## src/rtl/led_driver_pkg.sv

```systemverilog
// Shared types and constants for the LED chain serializer.
// Holds the FSM state encoding, the default chain length and a counter-width helper.
package led_driver_pkg;

    localparam int LED_WIDTH = 16;

    typedef enum logic [1:0] {
        ST_LOAD  = 2'd0,
        ST_SHIFT = 2'd1,
        ST_LATCH = 2'd2,
        ST_GAP   = 2'd3
    } ledState_t;

    // Bits needed for a counter that runs 0..n-1. Never narrower than one bit.
    function automatic int ctrWidth(input int n);
        return (n <= 2) ? 1 : $clog2(n);
    endfunction

endpackage

```

## src/rtl/led_driver_shift_reg.sv

```systemverilog
// Shadow register for one LED frame: parallel load, then presents bits MSB-first.
// The register rotates rather than shifts so every stored bit stays in use.
module led_shift_reg
    import led_driver_pkg::*;
#(
    parameter int DATA_WIDTH = LED_WIDTH
) (
    input  logic                  i_CLK,
    input  logic                  i_RESET,
    input  logic                  i_Load,
    input  logic                  i_Shift,
    input  logic [DATA_WIDTH-1:0] i_Data,
    output logic                  o_NextBit
);

    logic [DATA_WIDTH-1:0] r_Shadow;

    always_ff @(posedge i_CLK or posedge i_RESET) begin
        if (i_RESET) begin
            r_Shadow <= '0;
        end else if (i_Load) begin
            r_Shadow <= i_Data;
        end else if (i_Shift) begin
            r_Shadow <= {r_Shadow[DATA_WIDTH-2:0], r_Shadow[DATA_WIDTH-1]};
        end
    end

    // The MSB is sent straight from the input at load time, so the next bit is one below it.
    assign o_NextBit = r_Shadow[DATA_WIDTH-2];

endmodule

```

## src/rtl/led_driver.sv

```systemverilog
// Free-running serializer feeding a 74HC595-style LED chain: load, shift MSB-first,
// one-cycle latch strobe, optional idle gap, repeat.
module led_driver
    import led_driver_pkg::*;
#(
    parameter int DATA_WIDTH = LED_WIDTH,
    parameter int GAP_CYCLES = 0
) (
    input  logic                  i_CLK,
    input  logic                  i_RESET,
    input  logic [DATA_WIDTH-1:0] i_Data16,
    output logic                  o_LEDData,
    output logic                  o_LEDLatch
);

    localparam int CNT_W = ctrWidth(DATA_WIDTH);
    localparam int GAP_W = ctrWidth(GAP_CYCLES);
    localparam logic [CNT_W-1:0] CNT_LAST = CNT_W'(DATA_WIDTH - 1);
    localparam logic [GAP_W-1:0] GAP_LAST = GAP_W'((GAP_CYCLES > 0) ? GAP_CYCLES - 1 : 0);

    ledState_t        r_State;
    logic [CNT_W-1:0] r_Cnt;
    logic [GAP_W-1:0] r_Gap;
    logic             r_Data;
    logic             r_Latch;

    ledState_t        w_StateNext;
    logic [CNT_W-1:0] w_CntNext;
    logic [GAP_W-1:0] w_GapNext;
    logic             w_DataNext;
    logic             w_LatchNext;
    logic             w_Load;
    logic             w_Shift;
    logic             w_NextBit;

    led_shift_reg #(
        .DATA_WIDTH(DATA_WIDTH)
    ) u_shift (
        .i_CLK    (i_CLK),
        .i_RESET  (i_RESET),
        .i_Load   (w_Load),
        .i_Shift  (w_Shift),
        .i_Data   (i_Data16),
        .o_NextBit(w_NextBit)
    );

    always_ff @(posedge i_CLK or posedge i_RESET) begin
        if (i_RESET) begin
            r_State <= ST_LOAD;
            r_Cnt   <= '0;
            r_Gap   <= '0;
            r_Data  <= 1'b0;
            r_Latch <= 1'b0;
        end else begin
            r_State <= w_StateNext;
            r_Cnt   <= w_CntNext;
            r_Gap   <= w_GapNext;
            r_Data  <= w_DataNext;
            r_Latch <= w_LatchNext;
        end
    end

    // Data defaults to 0 so the line is low in every non-shift cycle, including the strobe.
    always_comb begin
        w_StateNext = r_State;
        w_CntNext   = r_Cnt;
        w_GapNext   = r_Gap;
        w_DataNext  = 1'b0;
        w_LatchNext = 1'b0;
        w_Load      = 1'b0;
        w_Shift     = 1'b0;

        case (r_State)
            ST_LOAD: begin
                w_Load = 1'b1;
            end
            ST_SHIFT: begin
                if (r_Cnt != CNT_LAST) begin
                    w_CntNext  = r_Cnt + 1'b1;
                    w_DataNext = w_NextBit;
                    w_Shift    = 1'b1;
                end else begin
                    w_LatchNext = 1'b1;
                    w_StateNext = ST_LATCH;
                end
            end
            ST_LATCH: begin
                if (GAP_CYCLES == 0) begin
                    w_Load = 1'b1;
                end else begin
                    w_GapNext   = '0;
                    w_StateNext = ST_GAP;
                end
            end
            ST_GAP: begin
                if (r_Gap == GAP_LAST) begin
                    w_Load = 1'b1;
                end else begin
                    w_GapNext = r_Gap + 1'b1;
                end
            end
            default: begin
                w_StateNext = ST_LOAD;
            end
        endcase

        // Loading is shared by LOAD, a zero-gap LATCH and the last GAP cycle.
        if (w_Load) begin
            w_DataNext  = i_Data16[DATA_WIDTH-1];
            w_CntNext   = '0;
            w_GapNext   = '0;
            w_StateNext = ST_SHIFT;
        end
    end

    assign o_LEDData  = r_Data;
    assign o_LEDLatch = r_Latch;

endmodule

```

## config.mk

```make
export PLATFORM = ihp-sg13g2
export DESIGN_NAME = led_driver
export DESIGN_NICKNAME = d
export VERILOG_FILES = /design/src/rtl/led_driver_pkg.sv /design/src/rtl/led_driver_shift_reg.sv /design/src/rtl/led_driver.sv
export SDC_FILE = /design/constraint.sdc
export NUM_CORES = 1
export LEC_CHECK = 0
export BUFFER_PORTS_ARGS = -buffer_cell sg13g2_buf_2
export CAP_MARGIN = 25
export CELL_PAD_IN_SITES_DETAIL_PLACEMENT = 1
export CELL_PAD_IN_SITES_GLOBAL_PLACEMENT = 2
export CORE_MARGIN = 18
export CORE_UTILIZATION = 41
export CTS_BUF_LIST = sg13g2_buf_8
export DETAILED_ROUTE_END_ITERATION = 6
export HOLD_SLACK_MARGIN = 0.06
export PLACE_DENSITY_LB_ADDON = 0.25
export SYNTH_ARGS = -nofsm -noshare
export SYNTH_HDL_FRONTEND = slang
export SYNTH_SLANG_ARGS = --single-unit
export TNS_END_PERCENT = 100
```

## constraint.sdc

```tcl
create_clock -name i_CLK -period 1.2 [get_ports i_CLK]
set_input_delay 0.3 -clock i_CLK [delete_from_list [all_inputs] [get_ports i_CLK]]
set_output_delay 0.3 -clock i_CLK [all_outputs]
set_load 0.02 [all_outputs]
```

==> results.txt, run 1 <==
status - finished, final reports clean
Post-Syn Area per Cell - 25.3 µm²
crit path kind - flop to flop
unrepaired setup endpoints after global routing - false
Via-to-Cell Ratio - 5.96
Top Usage Layer GRT - Metal2
Rows - 18
largest net degree at the start of global routing - 9
DR WL/cell - 26.4 µm
fin. max-slew vios - 0
CP Launch Type - flop
TritonCTS buffer count - 5
Lkg Pwr - 154 nW
Starting Density - 42.4%
Max Cap Viol - 0
clk_skew - 1.53 ps
family with the most delay on the worst path - simple AND/OR/NAND/NOR gates
Synth Register Bits - 24
Inst Count DP - 105
CTS tree - done
vias in the first global route - 799
crit-path cells - nand2_1 -> nor4_2 -> buf_8 -> buf_1 -> mux2_1
final WL - 2.90 mm
hold_buf cts - 0
area of the core - 4700 µm²
IO Port Bufs - 19
root buffer cell - buf_8
I/O pin cnt - 20
clk sinks - 24
leading area contributor after synthesis - dfrbpq_1
CTS max path bufs - 2
1st-iter DRT viols - 25
Final Util - 49.7%
worst min path class - flop to flop
initial antenna violation count - 0
# diodes - 0
Mapped Area - 2000 µm²
drt drc - 0
Metal4 Track Usage GR - 0%
# H-tree levels - 2
Post-CTS Setup Bufs - 0
Skew-Pair Late Insertion Delay - 140 ps
achievable frequency - 917 MHz
Die Ht - 106 µm
first-pass GRT wire length - 4.82 mm
max-fanout violation count - 0
Tap Count - 0
Critical-path top delay cell - dfrbpq_1
share of layout cells above drive strength 1 - 26.4%
PD cells - 702 nW/µm²
Resize count post-CTS - 0
syn nets - 97
Layout Cells excl Fill - 110
final hold vios - 0
clock transition at the registers of the reported paths - 30 ps
cells after synthesis - 79
share of the yosys chip area belonging to registers - 58.9%
CP Capture Type - flop
Multi-input gate area - 733 µm²
DIE AREA - 11200 µm²
post-route ant nets - 0
Metal2 wire length - 1.63 mm
Metal2 usage - 9.90%
Metal3 usage - 6.85%
Unique masters post-synth - 14
top cells by area, synth - dfrbpq_1, mux2_1, buf_8
via count - 656
RD Place Congestion - 0.475
area grow syn2layout - 17.0%
Rel. slew slack - 91.8%
FILL cells - 296
Post-layout nets - 130
Critical Path Max Stage Delay - 220 ps
GRT overflow - 0
Crit path buffers/inverters - 2
Die Wd - 106 µm
post-DP HPWL - 2.23 mm
DR WL Metal3 - 1.28 mm
peak supply drop - 3.03 mV
setup tns final - 0 ps
CP max FO - 8
GRT Util Overall - 4.10%
worst endpoint data arrival time - 1110 ps
post-synth top area share - 58.9%
WP data required - 1220 ps
period utilisation layout - 90.8%
First-pass DRT Iterations - 3
Least-Margin Pin Slew - 205 ps
# setup viols final - 0
Final min period - 1090 ps
Reg area - 1180 µm²
Synth warnings - 1
Synth Flop Type - dfrbpq_1
Metal4 WL - 0 µm
placed cells by master (no fill, tap or decap), drive strengths merged:
cell type,Yosys,final
mux2,32,32
nor2,1,1
nor2b,1,1
buf,4,35
nor3,3,3
nor4,2,2
a21oi,4,4
dfrbpq,24,24
nand2b,1,1
nand3,2,2
nand2,1,1
inv,4,4
cell usage after synthesis, types with 2 or more instances:
master    count
nor3_1        3
buf_2         2
dfrbpq_1     24
mux2_1       32
inv_1         4
nand3_1       2
buf_8         2
a21oi_1       4
cell families (layout without fill, tap and decap cells):
family          after synthesis  in the layout  share of synthesized area, %
compound gates                4              4                          1.82
simple gates                 11             11                          5.82
flops                        24             24                          58.9
mux                          32             32                          29.1
buf+inv                       8             39                          4.36
flip-flops by register name (all words and copies together) (netlist names):
register          cells
o_LEDData             1
o_LEDLatch            1
r_Cnt                 4
r_State               2
u_shift.r_Shadow     16
power by group:
part           internal, W   total, W  switching (W)
logic            0.0000406  0.0000639      0.0000233
registers          0.00107    0.00108     0.00000819
clock network     0.000307   0.000495       0.000188
final cells by class:
class | instances | area share, %
Sequential cell | 24 | 50.3
Multi-Input combinational cell | 47 | 31.4
Timing Repair Buffer | 30 | 12.3
Clock buffer | 5 | 5.05
Inverter | 4 | 0.932
worst reg2reg max path, delay by kind of cell (launching register included):
| family | cells | stage delay, ps |
|---|---|---|
| buf+inv | 2 | 260 |
| flops | 1 | 220 |
| mux | 1 | 180 |
| simple gates | 2 | 310 |
stage by stage:
step                hold WS (ps)  power, W  worst slack [ps]  instance area, µm²
floorplan                    289   0.00112               283                2000
global placement             308   0.00115               158                2220
detailed placement           310   0.00115               121                2220
CTS                          320   0.00165               110                2340
global route                 326   0.00169              32.0                2340
finish                       316   0.00164               110                2340
per-layer routing:
layer	up-vias	share of wire [%]
Metal1	366	-
Metal5	-	0
Metal4	0	0
Metal2	290	56
Metal3	0	44
path summary, 6_finish.rpt:
path	start	end	slack (ps)	cells after the start
max	r_Cnt[1]$_DFFE_PP0P_	u_shift.r_Shadow[3]$_DFFE_PP0P_	110	5
min	u_shift.r_Shadow[10]$_DFFE_PP0P_	u_shift.r_Shadow[10]$_DFFE_PP0P_	320	1
max reg2reg	r_Cnt[1]$_DFFE_PP0P_	u_shift.r_Shadow[3]$_DFFE_PP0P_	110	5
min reg2reg	u_shift.r_Shadow[10]$_DFFE_PP0P_	u_shift.r_Shadow[10]$_DFFE_PP0P_	320	1
max in group asynchronous	i_RESET	u_shift.r_Shadow[10]$_DFFE_PP0P_	500	3
min in group asynchronous	i_RESET	u_shift.r_Shadow[5]$_DFFE_PP0P_	420	2
No activity file was read; power rests on OpenSTA's default activity.
==> inputs of run 2 (changes only) <==
Settings changed: GPL_ROUTABILITY_DRIVEN set to 0, RECOVER_POWER set to 100.
==> run 2 against run 1 <==
Effect of this change: maximum frequency about the same; wire length about the same; non-clock buffer count unchanged; setup slack about the same; cell count unchanged; critical path type unchanged; global-route usage unchanged.
==> results.txt, run 2 (synthesis results as in run 1) <==
initial antenna violation count - 0
# diodes - 0
Final min period - 1090 ps
GRT Util Overall - 4.10%
GRT overflow - 0
period utilisation layout - 90.8%
IO Port Bufs - 19
fin. max-slew vios - 0
CP Capture Type - flop
post-DP HPWL - 2.23 mm
Via-to-Cell Ratio - 5.96
unrepaired setup endpoints after global routing - false
First-pass DRT Iterations - 3
FILL cells - 296
Die Ht - 106 µm
CTS max path bufs - 2
final WL - 2.90 mm
first-pass GRT wire length - 4.82 mm
max-fanout violation count - 0
CP max FO - 8
clock transition at the registers of the reported paths - 30 ps
Skew-Pair Late Insertion Delay - 140 ps
area grow syn2layout - 16.8%
PD cells - 703 nW/µm²
TritonCTS buffer count - 5
Starting Density - 42.4%
most frequent cells in the layout - mux2_1, dfrbpq_1, buf_2, buf_1, buf_8
peak supply drop - 3.02 mV
Post-layout nets - 130
Tap Count - 0
Rel. slew slack - 91.8%
Resize count post-CTS - 0
# setup viols final - 0
Max Cap Viol - 0
DR WL/cell - 26.4 µm
worst min path class - flop to flop
final hold vios - 0
drt drc - 0
1st-iter DRT viols - 25
post-route ant nets - 0
achievable frequency - 917 MHz
DIE AREA - 11200 µm²
largest net degree at the start of global routing - 9
Die Wd - 106 µm
root buffer cell - buf_8
crit path kind - flop to flop
biggest regs - u_shift.r_Shadow (16), r_Cnt (4), r_State (2)
hold_buf cts - 0
worst endpoint data arrival time - 1110 ps
Design Power - 0.00164 W
via count - 656
CTS tree - done
setup tns final - 0 ps
vias in the first global route - 799
WP data required - 1220 ps
share of layout cells above drive strength 1 - 24.5%
Lkg Pwr - 154 nW
Largest register FFs - 16
Final Util - 49.6%
commonest non-fill, non-tap cell in the layout - mux2_1
area of the core - 4700 µm²
Post-CTS Setup Bufs - 0
I/O pin cnt - 20
Top reg by flops - u_shift.r_Shadow
clk_skew - 1.53 ps
status - finished, final reports clean
CP Launch Type - flop
clk sinks - 24
Least-Margin Pin Slew - 205 ps
# H-tree levels - 2
Rows - 18
## run 2: changes by cell type in the layout (fill, tap and decap cells not counted)
cell and change:
buf_1 +2, buf_2 -2
## run 2: per-layer routing
metal	routed length, µm	up-vias	share of wire (%)	global-route usage (%)
Metal5	0	-	0	0
Metal2	1620	290	56	9.90
Metal3	1280	0	44	6.85
Metal4	0	0	0	0
Metal1	-	366	-	-
## run 2: stage by stage
| step | cell area [µm²] | hold slack [ps] | setup WS [ps] | cells |
|---|---|---|---|---|
| 3_3_place_gp | 2220 | 308 | 158 | 105 |
| 2_1_floorplan | 2000 | 289 | 283 | 79 |
| 3_5_place_dp | 2220 | 310 | 121 | 105 |
| 4_1_cts | 2340 | 320 | 110 | 110 |
| 6_report | 2330 | 316 | 110 | 110 |
| 5_1_grt | 2330 | 326 | 32.0 | 110 |
## run 2: final cells by class
cell class	instances	area, µm²	area share [%]
timing repair buffer	30	283	12.1
inverter	4	21.8	0.934
clock buffer	5	118	5.06
sequential	24	1180	50.4
multi-input combinational	47	733	31.4
## run 2: power by group
| part | total [W] | internal [W] | switching, W |
|---|---|---|---|
| clock network | 0.000495 | 0.000307 | 0.000188 |
| registers | 0.00108 | 0.00107 | 0.00000818 |
| logic | 0.0000636 | 0.0000402 | 0.0000233 |
| total | 0.00164 | 0.00142 | 0.000219 |
## run 2: path summary, 6_finish.rpt
check | start | end | slack (ps) | cells after the start
setup / recovery | r_Cnt[1]$_DFFE_PP0P_ | u_shift.r_Shadow[3]$_DFFE_PP0P_ | 110 | 5
hold / removal | u_shift.r_Shadow[10]$_DFFE_PP0P_ | u_shift.r_Shadow[10]$_DFFE_PP0P_ | 320 | 1
setup reg to reg | r_Cnt[1]$_DFFE_PP0P_ | u_shift.r_Shadow[3]$_DFFE_PP0P_ | 110 | 5
hold reg to reg | u_shift.r_Shadow[10]$_DFFE_PP0P_ | u_shift.r_Shadow[10]$_DFFE_PP0P_ | 320 | 1
max in group asynchronous | i_RESET | u_shift.r_Shadow[10]$_DFFE_PP0P_ | 500 | 3
min in group asynchronous | i_RESET | u_shift.r_Shadow[5]$_DFFE_PP0P_ | 420 | 2
## run 2: worst max-delay path, cell delays in order, from the launching register on
cell	delay, ps
dfrbpq_1	220
nand2_1	140
nor4_2	160
buf_8	130
buf_1	120
mux2_1	180
==> inputs of run 3 (changes only) <==
Settings changed: CORE_UTILIZATION 41 to 40, CTS_BUF_LIST sg13g2_buf_8 to sg13g2_buf_8 sg13g2_buf_16.
==> run 3 against run 2 <==
Effect of this change: cell count fell by 2.7%; clock power about the same; power up 0.13%; hold slack improved by 2.3 ps; global-route usage barely moved; sequential share of layout area rose by 1.2 points; non-clock buffer count shrank 3.
==> results.txt, run 3 (synthesis results as in run 1) <==
status - finished, final reports clean
Via-to-Cell Ratio - 6.13
Resize count post-CTS - 0
Final min period - 1080 ps
# setup viols final - 0
Post-layout nets - 127
clk sinks - 24
Design Power - 0.00164 W
Critical-path top delay cell - buf_1
fin. max-slew vios - 0
worst min path class - flop to flop
Die Wd - 107 µm
worst r2r path cells - 4
Die Ht - 107 µm
CP Launch Type - flop
worst endpoint data arrival time - 1100 ps
GRT overflow - 0
via count - 656
post-route ant nets - 0
WP data required - 1220 ps
# H-tree levels - 2
setup tns final - 0 ps
hold worst-path end - u_shift.r_Shadow[0]$_DFFE_PP0P_
Worst R2R End - u_shift.r_Shadow[4]$_DFFE_PP0P_
DR WL/cell - 26.8 µm
Skew-Pair Late Insertion Delay - 140 ps
post-DP HPWL - 2.19 mm
PD cells - 721 nW/µm²
GRT Util Overall - 4.10%
Worst R2R Start - r_State[1]$_DFFE_PP0P_
hold-critical path depth - 1
Hold Startpoint - u_shift.r_Shadow[0]$_DFFE_PP0P_
dpl cell area - 2160 µm²
max-fanout violation count - 0
biggest regs - u_shift.r_Shadow (16), r_Cnt (4), r_State (2)
CP Capture Type - flop
drt drc - 0
R2R Setup Slk - 120 ps
root buffer cell - buf_8
commonest non-fill, non-tap cell in the layout - mux2_1
Critical Path Max Stage Delay - 240 ps
initial antenna violation count - 0
Starting Density - 41.9%
Inst Count DP - 102
Crit path buffers/inverters - 1
share of layout cells above drive strength 1 - 22.4%
unrepaired setup endpoints after global routing - false
CTS tree - done
crit-path cells - nand2b_2 -> nor4_2 -> buf_1 -> mux2_1
Top reg by flops - u_shift.r_Shadow
peak supply drop - 4.07 mV
clock transition at the registers of the reported paths - 30 ps
First-pass DRT Iterations - 4
Least-Margin Pin Slew - 240 ps
Final Cell Area - 2280 µm²
family with the most delay on the worst path - simple AND/OR/NAND/NOR gates
Largest register FFs - 16
Final Util - 47.7%
Tap Count - 0
Lkg Pwr - 162 nW
CP max FO - 8
vias in the first global route - 762
achievable frequency - 928 MHz
Post-CTS Setup Bufs - 0
area grow syn2layout - 14.0%
CTS max path bufs - 2
final hold vios - 0
area of the core - 4770 µm²
most frequent cells in the layout - mux2_1, dfrbpq_1, buf_2, buf_1, buf_8
Max Cap Viol - 0
Rel. slew slack - 90.4%
final WL - 2.87 mm
crit path kind - flop to flop
period utilisation layout - 89.8%
1st-iter DRT viols - 18
IO Port Bufs - 19
DIE AREA - 11400 µm²
FILL cells - 302
TritonCTS buffer count - 5
# diodes - 0
hold_buf cts - 0
Rows - 18
clk_skew - 2.28 ps
largest net degree at the start of global routing - 9
first-pass GRT wire length - 4.82 mm
I/O pin cnt - 20
Layout Cells excl Fill - 107
-- run 3: cell type report --
cell class / instances / area [µm²] / area share (%)
sequential: 24 / 1180 / 51.7
clock buffer: 5 / 118 / 5.18
inverter: 4 / 21.8 / 0.957
timing repair buffer: 27 / 227 / 9.97
multi-input combinational: 47 / 733 / 32.2
-- run 3: through the flow --
stage	setup slack (ps)	hold WS [ps]
2_1_floorplan	283	289
3_3_place_gp	143	308
3_5_place_dp	109	313
4_1_cts	94.3	320
5_1_grt	18.7	328
6_report	123	318
-- run 3: power breakdown --
group,total [W],internal [W],switching [W]
combinational,0.0000633,0.0000397,0.0000235
sequential,0.00108,0.00107,0.00000860
clock,0.000497,0.000307,0.000190
total,0.00164,0.00142,0.000222
-- run 3: worst max-delay path by stage --
stage / start / to / slack [ps] / cells after the start
CTS: r_State[1]$_DFFE_PP0P_ / u_shift.r_Shadow[4]$_DFFE_PP0P_ / 90 / 4
detailed placement: r_Cnt[0]$_DFFE_PP0P_ / u_shift.r_Shadow[4]$_DFFE_PP0P_ / 110 / 4
global route: r_Cnt[1]$_DFFE_PP0P_ / u_shift.r_Shadow[4]$_DFFE_PP0P_ / 20 / 4
floorplan: i_RESET / o_LEDData$_DFF_PP0_ / 280 / 1
finish: r_State[1]$_DFFE_PP0P_ / u_shift.r_Shadow[4]$_DFFE_PP0P_ / 120 / 4
global placement: r_State[1]$_DFFE_PP0P_ / u_shift.r_Shadow[4]$_DFFE_PP0P_ / 140 / 4
-- run 3: metal layers --
layer | part of all wire (%) | routed length, µm | GRT usage [%]
Metal4 | 0 | 0 | 0
Metal5 | 0 | 0 | 0
Metal3 | 46 | 1320 | 6.89
Metal2 | 54 | 1550 | 9.85
-- run 3: worst reg2reg max path: cells and delay by family (launching register included) --
kind / cells / stage delay, ps
muxes: 1 / 210
and+or+nand+nor: 2 / 330
DFF: 1 / 170
buffers and inverters: 1 / 240
